[config.mk]
export PLATFORM = asap7
export DESIGN_NAME = cursor_ctrl_flat
export DESIGN_NICKNAME = d
export VERILOG_FILES = /design/src/rtl/game_pkg.sv /design/src/rtl/cursor_ctrl_if.sv /design/src/rtl/key_repeat.sv /design/src/rtl/cursor_ctrl.sv /design/src/flat_wrapper.sv
export SDC_FILE = /design/constraint.sdc
export NUM_CORES = 1
export LEC_CHECK = 0
export ABC_AREA = 1
export BUFFER_PORTS_ARGS = -buffer_cell BUFx4_ASAP7_75t_R
export CORE_UTILIZATION = 35
export CORNER = TC
export CTS_CLUSTER_SIZE = 16
export DETAILED_ROUTE_END_ITERATION = 8
export PLACE_DENSITY = 0.54
export SLEW_MARGIN = 15
export SYNTH_ARGS = -nofsm -noshare
export SYNTH_HDL_FRONTEND = slang
export SYNTH_HIERARCHICAL = 1
export SYNTH_MINIMUM_KEEP_SIZE = 0
export SYNTH_SLANG_ARGS = --single-unit
[constraint.sdc]
# times in ps, capacitances in fF
create_clock -name clk -period 760 [get_ports clk]
set_input_delay 38 -clock clk [delete_from_list [all_inputs] [get_ports clk]]
set_output_delay 38 -clock clk [all_outputs]
set_load 1 [all_outputs]
[src/rtl/game_pkg.sv]
`default_nettype none
// ============================================================================
// Module  : game_pkg
// Brief   : Shared keyboard op codes, FSM states and grid defaults.
// Revision: 1.0
// ============================================================================
package game_pkg;

    localparam logic [2:0] OP_NONE   = 3'd0;
    localparam logic [2:0] OP_SELECT = 3'd1;
    localparam logic [2:0] OP_CANCEL = 3'd2;
    localparam logic [2:0] OP_LEFT   = 3'd3;
    localparam logic [2:0] OP_RIGHT  = 3'd4;
    localparam logic [2:0] OP_UP     = 3'd5;
    localparam logic [2:0] OP_DOWN   = 3'd6;

    localparam int DEFAULT_COLS = 8;
    localparam int DEFAULT_ROWS = 8;

    typedef enum logic [1:0] {
        ST_IDLE     = 2'd0,
        ST_SELECTED = 2'd1,
        ST_REQUEST  = 2'd2
    } state_t;

    // Plain integer distance, so 0 and COLS-1 are never treated as adjacent.
    function automatic logic diff_one(input int a, input int b);
        return ((a - b) == 1) || ((b - a) == 1);
    endfunction

endpackage
`default_nettype wire

[src/rtl/cursor_ctrl_if.sv]
`default_nettype none
// ============================================================================
// Module  : cursor_ctrl_if
// Brief   : Operation input, cursor/selection outputs and swap handshake.
// Revision: 1.0
// ============================================================================
interface cursor_ctrl_if #(
    parameter int XW = 3,
    parameter int YW = 3
);
    logic [2:0]    operation;
    logic [XW-1:0] cursor_x;
    logic [YW-1:0] cursor_y;
    logic          sel_valid;
    logic [XW-1:0] sel_x;
    logic [YW-1:0] sel_y;
    logic          swap_req;
    logic [XW-1:0] src_x;
    logic [YW-1:0] src_y;
    logic [XW-1:0] dst_x;
    logic [YW-1:0] dst_y;
    logic          swap_ack;

    modport master (
        input  operation, swap_ack,
        output cursor_x, cursor_y, sel_valid, sel_x, sel_y,
               swap_req, src_x, src_y, dst_x, dst_y
    );

    modport slave (
        output operation, swap_ack,
        input  cursor_x, cursor_y, sel_valid, sel_x, sel_y,
               swap_req, src_x, src_y, dst_x, dst_y
    );
endinterface
`default_nettype wire

[src/rtl/key_repeat.sv]
`default_nettype none
// ============================================================================
// Module  : key_repeat
// Brief   : Turns held operation levels into press events with auto-repeat.
// Revision: 1.0
// ============================================================================
module key_repeat
    import game_pkg::*;
#(
    parameter int REPEAT_DELAY = 25_000_000,
    parameter int REPEAT_RATE  = 5_000_000
) (
    input  wire logic       clk,
    input  wire logic       rst,
    input  wire logic [2:0] operation,
    output logic            evt,
    output logic [2:0]      evt_op
);

    localparam int c_max_period = (REPEAT_DELAY > REPEAT_RATE) ? REPEAT_DELAY : REPEAT_RATE;
    localparam int c_cnt_w      = $clog2(c_max_period + 1);
    localparam logic [c_cnt_w-1:0] c_delay_last = c_cnt_w'(REPEAT_DELAY - 1);
    localparam logic [c_cnt_w-1:0] c_rate_last  = c_cnt_w'(REPEAT_RATE - 1);

    logic [2:0]         w_op;
    logic [2:0]         r_op_q;
    logic [c_cnt_w-1:0] r_cnt;
    logic               r_first;
    logic               w_press;
    logic               w_hold;
    logic               w_rpt;

    // Reserved code 7 is folded to "none" before edge detection.
    assign w_op    = (operation == 3'd7) ? OP_NONE : operation;
    assign w_press = (w_op != r_op_q) && (w_op != OP_NONE);
    assign w_hold  = (w_op == r_op_q) && (w_op >= OP_LEFT) && (w_op <= OP_DOWN);
    assign w_rpt   = w_hold && (r_first ? (r_cnt == c_delay_last) : (r_cnt == c_rate_last));

    assign evt    = w_press || w_rpt;
    assign evt_op = w_op;

    always_ff @(posedge clk or posedge rst) begin
        if (rst) begin
            r_op_q  <= OP_NONE;
            r_cnt   <= '0;
            r_first <= 1'b1;
        end else begin
            r_op_q <= w_op;
            if (w_rpt) begin
                r_cnt   <= '0;
                r_first <= 1'b0;
            end else if (w_hold) begin
                r_cnt <= r_cnt + c_cnt_w'(1);
            end else begin
                r_cnt   <= '0;
                r_first <= 1'b1;
            end
        end
    end

endmodule
`default_nettype wire

[src/rtl/cursor_ctrl.sv]
`default_nettype none
// ============================================================================
// Module  : cursor_ctrl
// Brief   : Wrapping grid cursor plus select/swap-request FSM.
// Revision: 1.0
// ============================================================================
module cursor_ctrl
    import game_pkg::*;
#(
    parameter int COLS         = DEFAULT_COLS,
    parameter int ROWS         = DEFAULT_ROWS,
    parameter int REPEAT_DELAY = 25_000_000,
    parameter int REPEAT_RATE  = 5_000_000
) (
    input  wire logic     clk,
    input  wire logic     rst,
    cursor_ctrl_if.master bus
);

    localparam int XW = $clog2(COLS);
    localparam int YW = $clog2(ROWS);
    localparam logic [XW-1:0] c_x_max = XW'(COLS - 1);
    localparam logic [YW-1:0] c_y_max = YW'(ROWS - 1);

    logic          w_evt;
    logic [2:0]    w_evt_op;

    state_t        r_state, w_state;
    logic [XW-1:0] r_cx, w_cx, r_sx, w_sx, r_srcx, w_srcx, r_dstx, w_dstx;
    logic [YW-1:0] r_cy, w_cy, r_sy, w_sy, r_srcy, w_srcy, r_dsty, w_dsty;
    logic          r_sel_valid, w_sel_valid, r_req, w_req;
    logic          w_sel_hit, w_adj;

    key_repeat #(
        .REPEAT_DELAY (REPEAT_DELAY),
        .REPEAT_RATE  (REPEAT_RATE)
    ) u_key_repeat (
        .clk       (clk),
        .rst       (rst),
        .operation (bus.operation),
        .evt       (w_evt),
        .evt_op    (w_evt_op)
    );

    assign w_sel_hit = (r_cx == r_sx) && (r_cy == r_sy);
    assign w_adj     = ((r_cx == r_sx) && diff_one(int'(r_cy), int'(r_sy))) ||
                       ((r_cy == r_sy) && diff_one(int'(r_cx), int'(r_sx)));

    always_comb begin
        w_state     = r_state;
        w_cx        = r_cx;
        w_cy        = r_cy;
        w_sel_valid = r_sel_valid;
        w_sx        = r_sx;
        w_sy        = r_sy;
        w_req       = r_req;
        w_srcx      = r_srcx;
        w_srcy      = r_srcy;
        w_dstx      = r_dstx;
        w_dsty      = r_dsty;

        // The cursor is frozen while a swap is outstanding.
        if (w_evt && (r_state != ST_REQUEST)) begin
            case (w_evt_op)
                OP_LEFT:  w_cx = (r_cx == '0)      ? c_x_max : r_cx - XW'(1);
                OP_RIGHT: w_cx = (r_cx == c_x_max) ? '0      : r_cx + XW'(1);
                OP_UP:    w_cy = (r_cy == '0)      ? c_y_max : r_cy - YW'(1);
                OP_DOWN:  w_cy = (r_cy == c_y_max) ? '0      : r_cy + YW'(1);
                default:  ;
            endcase
        end

        case (r_state)
            ST_IDLE: begin
                if (w_evt && (w_evt_op == OP_SELECT)) begin
                    w_sx        = r_cx;
                    w_sy        = r_cy;
                    w_sel_valid = 1'b1;
                    w_state     = ST_SELECTED;
                end
            end
            ST_SELECTED: begin
                if (w_evt && (w_evt_op == OP_SELECT)) begin
                    if (w_sel_hit) begin
                        w_sel_valid = 1'b0;
                        w_state     = ST_IDLE;
                    end else if (w_adj) begin
                        w_srcx  = r_sx;
                        w_srcy  = r_sy;
                        w_dstx  = r_cx;
                        w_dsty  = r_cy;
                        w_req   = 1'b1;
                        w_state = ST_REQUEST;
                    end else begin
                        w_sx = r_cx;
                        w_sy = r_cy;
                    end
                end else if (w_evt && (w_evt_op == OP_CANCEL)) begin
                    w_sel_valid = 1'b0;
                    w_state     = ST_IDLE;
                end
            end
            ST_REQUEST: begin
                if (bus.swap_ack) begin
                    w_req       = 1'b0;
                    w_sel_valid = 1'b0;
                    w_state     = ST_IDLE;
                end
            end
            default: w_state = ST_IDLE;
        endcase
    end

    always_ff @(posedge clk or posedge rst) begin
        if (rst) begin
            r_state     <= ST_IDLE;
            r_cx        <= '0;
            r_cy        <= '0;
            r_sel_valid <= 1'b0;
            r_sx        <= '0;
            r_sy        <= '0;
            r_req       <= 1'b0;
            r_srcx      <= '0;
            r_srcy      <= '0;
            r_dstx      <= '0;
            r_dsty      <= '0;
        end else begin
            r_state     <= w_state;
            r_cx        <= w_cx;
            r_cy        <= w_cy;
            r_sel_valid <= w_sel_valid;
            r_sx        <= w_sx;
            r_sy        <= w_sy;
            r_req       <= w_req;
            r_srcx      <= w_srcx;
            r_srcy      <= w_srcy;
            r_dstx      <= w_dstx;
            r_dsty      <= w_dsty;
        end
    end

    assign bus.cursor_x  = r_cx;
    assign bus.cursor_y  = r_cy;
    assign bus.sel_valid = r_sel_valid;
    assign bus.sel_x     = r_sx;
    assign bus.sel_y     = r_sy;
    assign bus.swap_req  = r_req;
    assign bus.src_x     = r_srcx;
    assign bus.src_y     = r_srcy;
    assign bus.dst_x     = r_dstx;
    assign bus.dst_y     = r_dsty;

endmodule
`default_nettype wire

[src/flat_wrapper.sv]
// flat-port wrapper written by rule: the top's interface ports become plain ports
module cursor_ctrl_flat import game_pkg::*;
#(
    parameter int COLS         = DEFAULT_COLS,
    parameter int ROWS         = DEFAULT_ROWS,
    parameter int REPEAT_DELAY = 25_000_000,
    parameter int REPEAT_RATE  = 5_000_000
)
  (clk, rst, bus_operation, bus_swap_ack, bus_cursor_x, bus_cursor_y, bus_sel_valid, bus_sel_x, bus_sel_y, bus_swap_req, bus_src_x, bus_src_y, bus_dst_x, bus_dst_y);
  cursor_ctrl_if #(.XW(3), .YW(3)) bus_i ();
  input  wire logic clk;
  input  wire logic rst;
  input wire logic [$bits(bus_i.operation)-1:0] bus_operation;
  input wire logic [$bits(bus_i.swap_ack)-1:0] bus_swap_ack;
  output wire logic [$bits(bus_i.cursor_x)-1:0] bus_cursor_x;
  output wire logic [$bits(bus_i.cursor_y)-1:0] bus_cursor_y;
  output wire logic [$bits(bus_i.sel_valid)-1:0] bus_sel_valid;
  output wire logic [$bits(bus_i.sel_x)-1:0] bus_sel_x;
  output wire logic [$bits(bus_i.sel_y)-1:0] bus_sel_y;
  output wire logic [$bits(bus_i.swap_req)-1:0] bus_swap_req;
  output wire logic [$bits(bus_i.src_x)-1:0] bus_src_x;
  output wire logic [$bits(bus_i.src_y)-1:0] bus_src_y;
  output wire logic [$bits(bus_i.dst_x)-1:0] bus_dst_x;
  output wire logic [$bits(bus_i.dst_y)-1:0] bus_dst_y;
  assign bus_i.operation = bus_operation;
  assign bus_i.swap_ack = bus_swap_ack;
  assign bus_cursor_x = bus_i.cursor_x;
  assign bus_cursor_y = bus_i.cursor_y;
  assign bus_sel_valid = bus_i.sel_valid;
  assign bus_sel_x = bus_i.sel_x;
  assign bus_sel_y = bus_i.sel_y;
  assign bus_swap_req = bus_i.swap_req;
  assign bus_src_x = bus_i.src_x;
  assign bus_src_y = bus_i.src_y;
  assign bus_dst_x = bus_i.dst_x;
  assign bus_dst_y = bus_i.dst_y;
  cursor_ctrl #(.COLS(COLS), .ROWS(ROWS), .REPEAT_DELAY(REPEAT_DELAY), .REPEAT_RATE(REPEAT_RATE)) u_core (.clk(clk), .rst(rst), .bus(bus_i));
endmodule
==> results of run 1 <==
[cell families (layout without fill, tap and decap cells)]
logic type,count (synthesis),after routing,share of synthesized area
simple gates,216,216,0.352
buf+inv,85,118,0.0808
compound gates,84,84,0.151
flops,57,57,0.347
xor+xnor,26,26,0.0677
other cells,2,57,0.00141
[critical path: cells and delay by family (launching register included)]
family	cells	cell delay (ps)
and+or+nand+nor	8	187
AOI/OAI and AO/OA	4	139
DFF	1	77
buffers and inverters	1	46
[final timing paths]
path,end,slack [ps],from,depth (start not counted)
max reg2reg,u_core/bus.dst_y[0],283,u_core/u_key_repeat/r_cnt[12],13
max in group asynchronous,u_core/bus.sel_valid,673,rst,2
min reg2reg,u_core/bus.swap_req,62,u_core/bus.swap_req,1
max,u_core/bus.dst_y[0],283,u_core/u_key_repeat/r_cnt[12],13
min in group asynchronous,u_core/u_key_repeat/r_cnt[16],18,rst,3
min,u_core/u_key_repeat/r_op_q[0],8,bus_operation[2],2
[power by group through the flow]
stage	clock network, mW	registers (mW)	logic (mW)
final	0.0666	0.115	0.233
after global routing	0.0706	0.117	0.247
after CTS	0.0674	0.116	0.235
after detailed placement	0	0.118	0.234
after global placement	0	0.117	0.233
after floorplan	0	0.0981	0.217
[placed cells by master, fill, tap and decap left out, drive strengths merged, types with 18 or more instances in the layout]
| cell | Yosys | final |
|---|---|---|
| TIEHI | 2 | 57 |
| NOR2 | 78 | 78 |
| BUF | 15 | 44 |
| DFFASRHQN | 57 | 57 |
| AND3 | 18 | 18 |
| NAND2 | 72 | 72 |
| INV | 70 | 74 |
| OAI21 | 52 | 52 |
| XOR2 | 19 | 19 |
| NAND3 | 20 | 20 |
[per-stage QoR]
stage	power, mW	area [um2]
2_1_floorplan	0.315	64.6
3_3_place_gp	0.351	69.1
3_5_place_dp	0.352	69.1
4_1_cts	0.418	70.7
5_1_grt	0.435	70.7
6_report	0.415	70.7
[per-layer routing]
layer	vias to the layer above	share of wire
M1	1574	-
M2	2228	0.39
M3	127	0.54
M4	34	0.041
M5	0	0.032
M6	0	0
M7	-	0
[final cells by class]
type	count	area (um2)
Clock buffer	12	1.27
Clock inverter	4	0.321
Fill cell	876	105
Inverter	70	3.40
Multi-Input combinational cell	326	35.5
Sequential cell	57	21.6
Tap cell	98	2.86
Tie cell	57	2.49
Timing Repair Buffer	32	3.25
[state kept, by name, summed over array words and instances (netlist names)]
name,flops
u_core/bus.sel_x,3
u_core/r_state,2
u_core/u_key_repeat/r_first,1
u_core/bus.src_x,3
u_core/bus.dst_y,3
u_core/bus.src_y,3
u_core/bus.sel_y,3
u_core/u_key_repeat/r_op_q,3
u_core/bus.swap_req,1
u_core/bus.cursor_y,3
u_core/u_key_repeat/r_cnt,25
u_core/bus.dst_x,3
u_core/bus.sel_valid,1
u_core/bus.cursor_x,3
==> flow_summary.toml, run 1 <==
[timing]
finalHoldWorstSlack_ps = 7.92
slew_violations = 0
worst_slack_ps = 283
fin_crit_sh = 0.627
max_freq_mhz = 2100
setup_viol = 0
rsz0062_at_grt = "false"
setup_tns_ps = 0
tightest_slew_ps = 245
finalHoldViolCount = 0
fin_crit_ps = 477
slew_headroom = 0.234
finalClockSkew_ps = 4.66

[clock_network]
numCtsBuffers = 9
cts_tree = "built"
clkTransAtPathRegs_ps = 22
h-tree-depth = 3
ctsResizeCount = 0
clk_root_buffer_cell = "BUFx4"
post-cts-setup-buffer-count = 0
numClockSinks = 57
clock_path_buffers = 2
clk_latency_ps = 62
cts_hold_repair.buffers = 0

[floorplanning]
die_h_um = 15.3
die_x_um = 15.3
rows = 49
coreArea_um2 = 176
io_pins = 32
start_util = 0.354
die_area_um2 = 235

[worst_hold_path]
hold_class = "input port to flip-flop"

[synth]
syn_area_um2 = 62.2
synth_seq_cells = 57
synth_top_area_share = 0.347
synthesis.instances = 470
yosysMostFrequentCell = "NAND2x1"
synth_flop_cell = "DFFASRHQNx1"
synth_common_cells = "NAND2x1 (70), NOR2x1 (67), DFFASRHQNx1 (57), INVx1 (55), OAI21x1 (52)"
synth_cell_types = 33
yosys_warnings = 34
synth_area_leaders = "DFFASRHQNx1 (35%), NAND2x1 (9.8%), OAI21x1 (9.7%)"
yosys.area.top_type = "DFFASRHQNx1"
async_flop_share = 1.00
avgSynthCellArea_um2 = 0.132
ys_seq_area_frac = 0.347

[detailed_routing]
vias = 3963
drc = 0
route.m3.wl_um = 605
first_pass_iters = 3
wl_m4_um = 46
first_iter_violations = 50
wirelength_m2_um = 439
final_antenna_net_count = 0
viasPerCell = 6.04
drt-wirelength-per-cell_um = 1.72
drt-total-wl_um = 1130

[global_routing]
grt_first_pass_wirelength_um = 1850
grt_max_degree = 30
use_m3 = 0.135
gr-usage-all-layers = 0.0626
m4_usage = 0.0133
m2_usage = 0.133
top_usage_layer = "M3"
globalRoute.totalOverflow = 0
first_global_vias = 3829

[pwr]
pwr-share-clk = 0.161
power_frac_seq = 0.278
p_int_uw = 211
combinationalPowerShare = 0.562
vdd_drop_max_uv = 1560
p_switching_uw = 204
power_density_nw_per_um2 = 5870
swShare = 0.491
power_leakage_nw = 47.3

[critical_path]
critPathRequiredTime_ps = 800
crit_path_max_fanout = 13
path_class = "flip-flop to flip-flop"
crit_arrival_ps = 517
slowest_delay_ps = 77
path_cells = "NOR2x1, AOI21x1, NOR2x1, NAND3x1, NOR2x1, NAND2x1, NAND2x1, AND4x1, NAND2x1, AOI21x1, INVx2, AO21x2, OAI21x1"
worstSetupEndpointType = "flip-flop"
worst_path_max_delay_cell = "DFFASRHQNx1"
crit_path_start_kind = "flip-flop"

[place]
hpwl_um = 890
portBuffers = 31
placedCellCount = 640
routabilityCongestion = 0.534
dp_slack_ps = 280

[cells_and_area]
fin_nets = 559
drive_gt1_frac = 0.204
diodes = 0
instances_no_fill = 656
syn_to_final_growth_pct = 13.6
utilization = 0.402

[status]
status = "completed"

[run]
drv_cap = 0
No activity file was read; power rests on OpenSTA's default activity.
==> run 2, diff against run 1 <==
--- a/config.mk
+++ b/config.mk
@@ -11,7 +11,7 @@
 export CORNER = TC
 export CTS_CLUSTER_SIZE = 16
 export DETAILED_ROUTE_END_ITERATION = 8
-export PLACE_DENSITY = 0.54
+export PLACE_DENSITY = 0.56
 export SLEW_MARGIN = 15
 export SYNTH_ARGS = -nofsm -noshare
 export SYNTH_HDL_FRONTEND = slang
==> constraint.sdc (replaced) <==
# times in ps, capacitances in fF
create_clock -name clk -period 400 [get_ports clk]
set_input_delay 20 -clock clk [delete_from_list [all_inputs] [get_ports clk]]
set_output_delay 20 -clock clk [all_outputs]
set_load 1 [all_outputs]
==> run 2 against run 1 <==
Effect of this change: sequential share of layout area fell by 1.7 points; fmax rose by 25%; worst hold slack got worse by 3.8 ps; clock power rose by 140%; critical endpoint is now u_core/bus.dst_x[2]; largest cell class unchanged.
==> flow_summary.toml, run 2 (synthesis results as in run 1) <==
[critical_path]
path_common_cell = "NAND2x1"
crit_family = "simple AND/OR/NAND/NOR gates"
path_cells = "INVx1, AND3x1, OAI22x1, NOR2x1, NAND2x1, NAND2x1, AND4x1, NAND2x1, AOI21x1, INVx2, AO21x2, OAI21x1"
critPathRequiredTime_ps = 442
crit_path_start_kind = "flip-flop"
path_class = "flip-flop to flip-flop"
worstSetupEndpointType = "flip-flop"
worst_path_max_delay_cell = "DFFASRHQNx1"
path_buf_inv = 2
crit_arrival_ps = 424
slowest_delay_ps = 81
crit_path_max_fanout = 7

[detailed_routing]
wirelength_m2_um = 464
viasPerCell = 5.87
vias = 4084
drc = 0
highest_layer = "M5"
route.m3.wl_um = 617
drt-wirelength-per-cell_um = 1.68
wl_m4_um = 49
first_pass_iters = 4
final_antenna_net_count = 0
drt-total-wl_um = 1170
first_iter_violations = 38

[global_routing]
gr-usage-all-layers = 0.0647
globalRoute.totalOverflow = 0
grt_max_degree = 29
first_global_vias = 3986
grt_first_pass_wirelength_um = 1900

[timing]
slew_violations = 0
setup_viol = 0
max_freq_mhz = 2620
tightest_slew_ps = 160
worst_slack_ps = 17.6
fin_crit_sh = 0.956
finalHoldViolCount = 0
rsz0062_at_grt = "false"
fin_crit_ps = 382
slew_headroom = 0.500
finalClockSkew_ps = 4.05

[clock_network]
clk_latency_ps = 62
clk_root_buffer_cell = "BUFx4"
numClockSinks = 57
h-tree-depth = 3
clkTransAtPathRegs_ps = 21
numCtsBuffers = 9
clock_path_buffers = 2
cts_tree = "built"

[pwr]
power_density_nw_per_um2 = 11300
vdd_drop_max_uv = 2930
power_uw = 843
power_leakage_nw = 55.3

[place]
routabilityCongestion = 0.546
hpwl_um = 923
portBuffers = 31
dp_slack_ps = 4.87

[floorplanning]
coreArea_um2 = 176
start_util = 0.354
rows = 49
die_h_um = 15.3
io_pins = 32
die_area_um2 = 235
die_x_um = 15.3

[cells_and_area]
area.sequential_um2 = 21.6
top_register = "u_core/u_key_repeat/r_cnt"
fin_nets = 599
final_cell_mix = "NAND2x1 (70), NOR2x1 (66), DFFASRHQNx1 (57), TIEHIx1 (57), INVx1 (54)"
multi_input_area_um2 = 35.7
syn_to_final_growth_pct = 20.4
diodes = 0
nFillCells = 906
layout_commonest_cell = "NAND2x1"
drive_gt1_frac = 0.261
largest_register_ffs = 25

[run]
drv_cap = 0

[status]
status = "completed"

[worst_hold_path]
hold_class = "input port to flip-flop"
## run 2: cell types whose count changed in the layout (fill, tap and decap cells not counted), moves of 3 or more
cell    change
BUFx3      +30
BUFx6f      +4
BUFx10      +3
BUFx2       +3
## run 2: path summary, 6_finish.rpt
path,start,slack [ps],endpoint,cells after the start
setup reg to reg,u_core/u_key_repeat/r_first,18,u_core/bus.dst_x[2],12
hold / removal,bus_operation[0],4,u_core/u_key_repeat/r_op_q[1],4
min in group asynchronous,rst,9,u_core/bus.dst_x[1],4
setup / recovery,u_core/u_key_repeat/r_first,18,u_core/bus.dst_x[2],12
hold reg to reg,u_core/bus.swap_req,61,u_core/bus.swap_req,1
max in group asynchronous,rst,289,u_core/u_key_repeat/r_cnt[2],4
## run 2: worst min-delay path: stages
cell,delay [ps]
BUFx4,21
INVx3,7
OAI21x1,15
INVx1,14
## run 2: cell type report
type	count	area share
Clock buffer	14	0.0255
Clock inverter	2	0.00214
Inverter	70	0.0455
Multi-Input combinational cell	327	0.476
Sequential cell	57	0.288
Tap cell	98	0.0381
Tie cell	57	0.0333
Timing Repair Buffer	71	0.0911
## run 2: stage by stage
step	std cells	setup TNS, ps	util	hold WS [ps]	cell area (um2)
after global routing	696	0	0.426	0.0228	74.9
after floorplan	525	-79.0	-	29.4	64.7
final	696	0	0.426	4.09	74.9
after global placement	671	0	0.409	61.6	71.9
after detailed placement	671	0	0.409	62.1	71.9
after CTS	688	0	0.422	0.344	74.1
## run 2: what timing repair did
item / 4_1_cts / 5_1_grt
endpoints found under the setup margin: 0 / 13
hold buffers: 1 / 4
resized for setup: 0 / 4
setup buffers: 0 / 1
hold endpoints to repair: 1 / 8
## run 2: routing by layer
layer  track usage  vias to the layer above
M7               0                        -
M3           0.136                      106
M1               -                     1657
M2           0.140                     2286
M6               0                        0
M4          0.0164                       35
M5          0.0228                        0
## run 2: report_power, final
| group | switching (mW) | internal (mW) |
|---|---|---|
| Clock | 0.0655 | 0.0923 |
| Sequential | 0.0479 | 0.161 |
| Combinational | 0.279 | 0.197 |
==> run 3, diff against run 2 <==
--- a/config.mk
+++ b/config.mk
@@ -15,6 +15,4 @@
 export SLEW_MARGIN = 15
 export SYNTH_ARGS = -nofsm -noshare
 export SYNTH_HDL_FRONTEND = slang
-export SYNTH_HIERARCHICAL = 1
-export SYNTH_MINIMUM_KEEP_SIZE = 0
 export SYNTH_SLANG_ARGS = --single-unit
==> run 3 against run 2 <==
Effect of this change: first-iteration DRC count increased by 32%; total power decreased by 2.3%; routed wire length decreased by 12%; synthesized area decreased by 8.7%; via count decreased by 9.4%; clock skew increased by 0.067 ps; flip-flop and latch count unchanged; global-route usage decreased by 0.25 points; combinational power decreased by 4.2%; count of clock-buffer cells in the layout unchanged; fmax increased by 0.40%; non-clock buffer count decreased by 23; critical endpoint is now u_core.bus.sel_x[2].
==> flow_summary.toml, run 3 <==
[floorplanning]
io_pins = 32
die_h_um = 14.7
start_util = 0.360
die_area_um2 = 217
rows = 46
die_x_um = 14.7
coreArea_um2 = 158

[critical_path]
critPathRequiredTime_ps = 444
worstSetupEndpointType = "flip-flop"
slowest_delay_ps = 77
crit_path_start_kind = "flip-flop"
path_class = "flip-flop to flip-flop"
crit_arrival_ps = 425
path_cells = "INVx3, NAND2x1, INVx1, NOR2x1, INVx1, OR4x2, INVx1, NAND2x1, NAND2x1, INVx1, AOI21x1, OAI21x1, NAND2x1"
crit_path_max_fanout = 6
worst_path_max_delay_cell = "DFFASRHQNx1"

[pwr]
vdd_drop_max_uv = 2530
power_density_nw_per_um2 = 12300
power_leakage_nw = 47.3

[worst_hold_path]
hold_class = "input port to flip-flop"

[clock_network]
clkTransAtPathRegs_ps = 21
clk_root_buffer_cell = "BUFx4"
numClockSinks = 57
clk_latency_ps = 62
numCtsBuffers = 9
cts_tree = "built"
clock_path_buffers = 2
ctsResizeCount = 0
h-tree-depth = 3

[timing]
worst_slack_ps = 19.1
finalHoldViolCount = 0
slew_violations = 0
setup_tns_ps = 0
finalClockSkew_ps = 4.12
rsz0062_at_grt = "false"
fin_crit_sh = 0.952
tightest_slew_ps = 161
fin_crit_ps = 381
max_freq_mhz = 2630
slew_headroom = 0.497
setup_viol = 0

[synth]
ys_seq_area_frac = 0.380
yosysMostFrequentCell = "INVx1"
syn_area_um2 = 56.8
synth_cell_types = 35
synthesis.instances = 427
synth_common_cells = "INVx1 (67), DFFASRHQNx1 (57), NOR2x1 (53), NAND2x1 (47), OAI21x1 (40)"
avgSynthCellArea_um2 = 0.133
synth_flop_cell = "DFFASRHQNx1"
synth_top_area_share = 0.380
synth_seq_cells = 57
synth_area_leaders = "DFFASRHQNx1 (38%), OAI21x1 (8.2%), NOR2x1 (8.2%)"
yosys.area.top_type = "DFFASRHQNx1"
yosys_warnings = 1
async_flop_share = 1.00

[cells_and_area]
nFillCells = 833
top_register = "u_core.u_key_repeat.r_cnt"
diodes = 0
drive_gt1_frac = 0.258
design_area_um2 = 66.8
largest_register_ffs = 25
layout_commonest_cell = "INVx1"
syn_to_final_growth_pct = 17.6
final_cell_mix = "INVx1 (66), DFFASRHQNx1 (57), TIEHIx1 (57)"
fin_nets = 536

[place]
hpwl_um = 806
place_area_um2 = 64.2
dp_slack_ps = 21.6
portBuffers = 31
routabilityCongestion = 0.552

[detailed_routing]
drt-total-wl_um = 1030
drt-wirelength-per-cell_um = 1.64
first_pass_iters = 3
vias = 3699
final_antenna_net_count = 0
viasPerCell = 5.90
drc = 0
first_iter_violations = 50

[global_routing]
first_global_vias = 3655
grt_first_pass_wirelength_um = 1690
grt_max_degree = 35
top_usage_layer = "M3"
globalRoute.totalOverflow = 0
use_m3 = 0.134
gr-usage-all-layers = 0.0622
m4_usage = 0.0193
m2_usage = 0.130

[status]
status = "completed"

[run]
drv_cap = 0
[run 3: worst paths after layout]
path | slack (ps) | to | from | depth (start not counted)
worst max-delay path | 19 | u_core.bus.sel_x[2] | u_core.bus.cursor_x[2] | 13
worst min-delay path | 5 | u_core.u_key_repeat.r_op_q[1] | bus_operation[0] | 3
worst max register to register | 19 | u_core.bus.sel_x[2] | u_core.bus.cursor_x[2] | 13
worst min register to register | 57 | u_core.bus.sel_valid | u_core.bus.sel_valid | 1
max in group asynchronous | 277 | u_core.u_key_repeat.r_cnt[20] | rst | 4
min in group asynchronous | 15 | u_core.u_key_repeat.r_op_q[0] | rst | 3
[run 3: repair_timing]
action | 4_1_cts | 5_1_grt
hold buffers | 7 | 0
setup buffers | 0 | 0
hold endpoints to repair | 20 | 0
[run 3: power breakdown]
group	internal, mW	switching (mW)	total [mW]
sequential	0.173	0.0374	0.210
combinational	0.199	0.257	0.456
clock	0.0905	0.0669	0.157
[run 3: cells by family (layout without fill, tap and decap cells)]
family,Yosys count,after routing,share of synthesized area
other,1,57,0.000770
and+or+nand+nor,182,182,0.327
DFF,57,57,0.380
buffers and inverters,90,142,0.0960
xor gates and xnor gates,11,11,0.0313
AOI/OAI and AO/OA,86,86,0.165
[run 3: worst max-delay path, delay by kind of cell (launching register included)]
family                 cells  cell delay (ps)
buffers and inverters      5               87
DFF                        1               77
AOI/OAI and AO/OA          2               56
and+or+nand+nor            6              139
[run 3: final cells by class]
class / instances / area, um2 / area share
tie: 57 / 2.49 / 0.0373
clock inverter: 2 / 0.175 / 0.00262
timing repair buffer: 48 / 4.55 / 0.0681
multi-input combinational: 279 / 29.7 / 0.444
clock buffer: 14 / 1.88 / 0.0282
sequential: 57 / 21.6 / 0.324
inverter: 78 / 3.72 / 0.0557
tap: 92 / 2.68 / 0.0402
[run 3: through the flow]
stage | util | hold WS (ps) | total power [mW] | std cells
finish | 0.424 | 5.35 | 0.823 | 627
global route | 0.424 | 2.21 | 0.859 | 627
CTS | 0.424 | 2.73 | 0.831 | 627
detailed placement | 0.407 | 55.0 | 0.671 | 604
global placement | 0.407 | 54.3 | 0.667 | 604
floorplan | - | 35.7 | 0.577 | 483
[run 3: metal layers]
layer  vias to the layer above  wire length [um]
M7                           -                 0
M6                           0                 0
M5                           0                26
M4                          35                45
M3                         105               550
M2                        2076               406
M1                        1483                 -
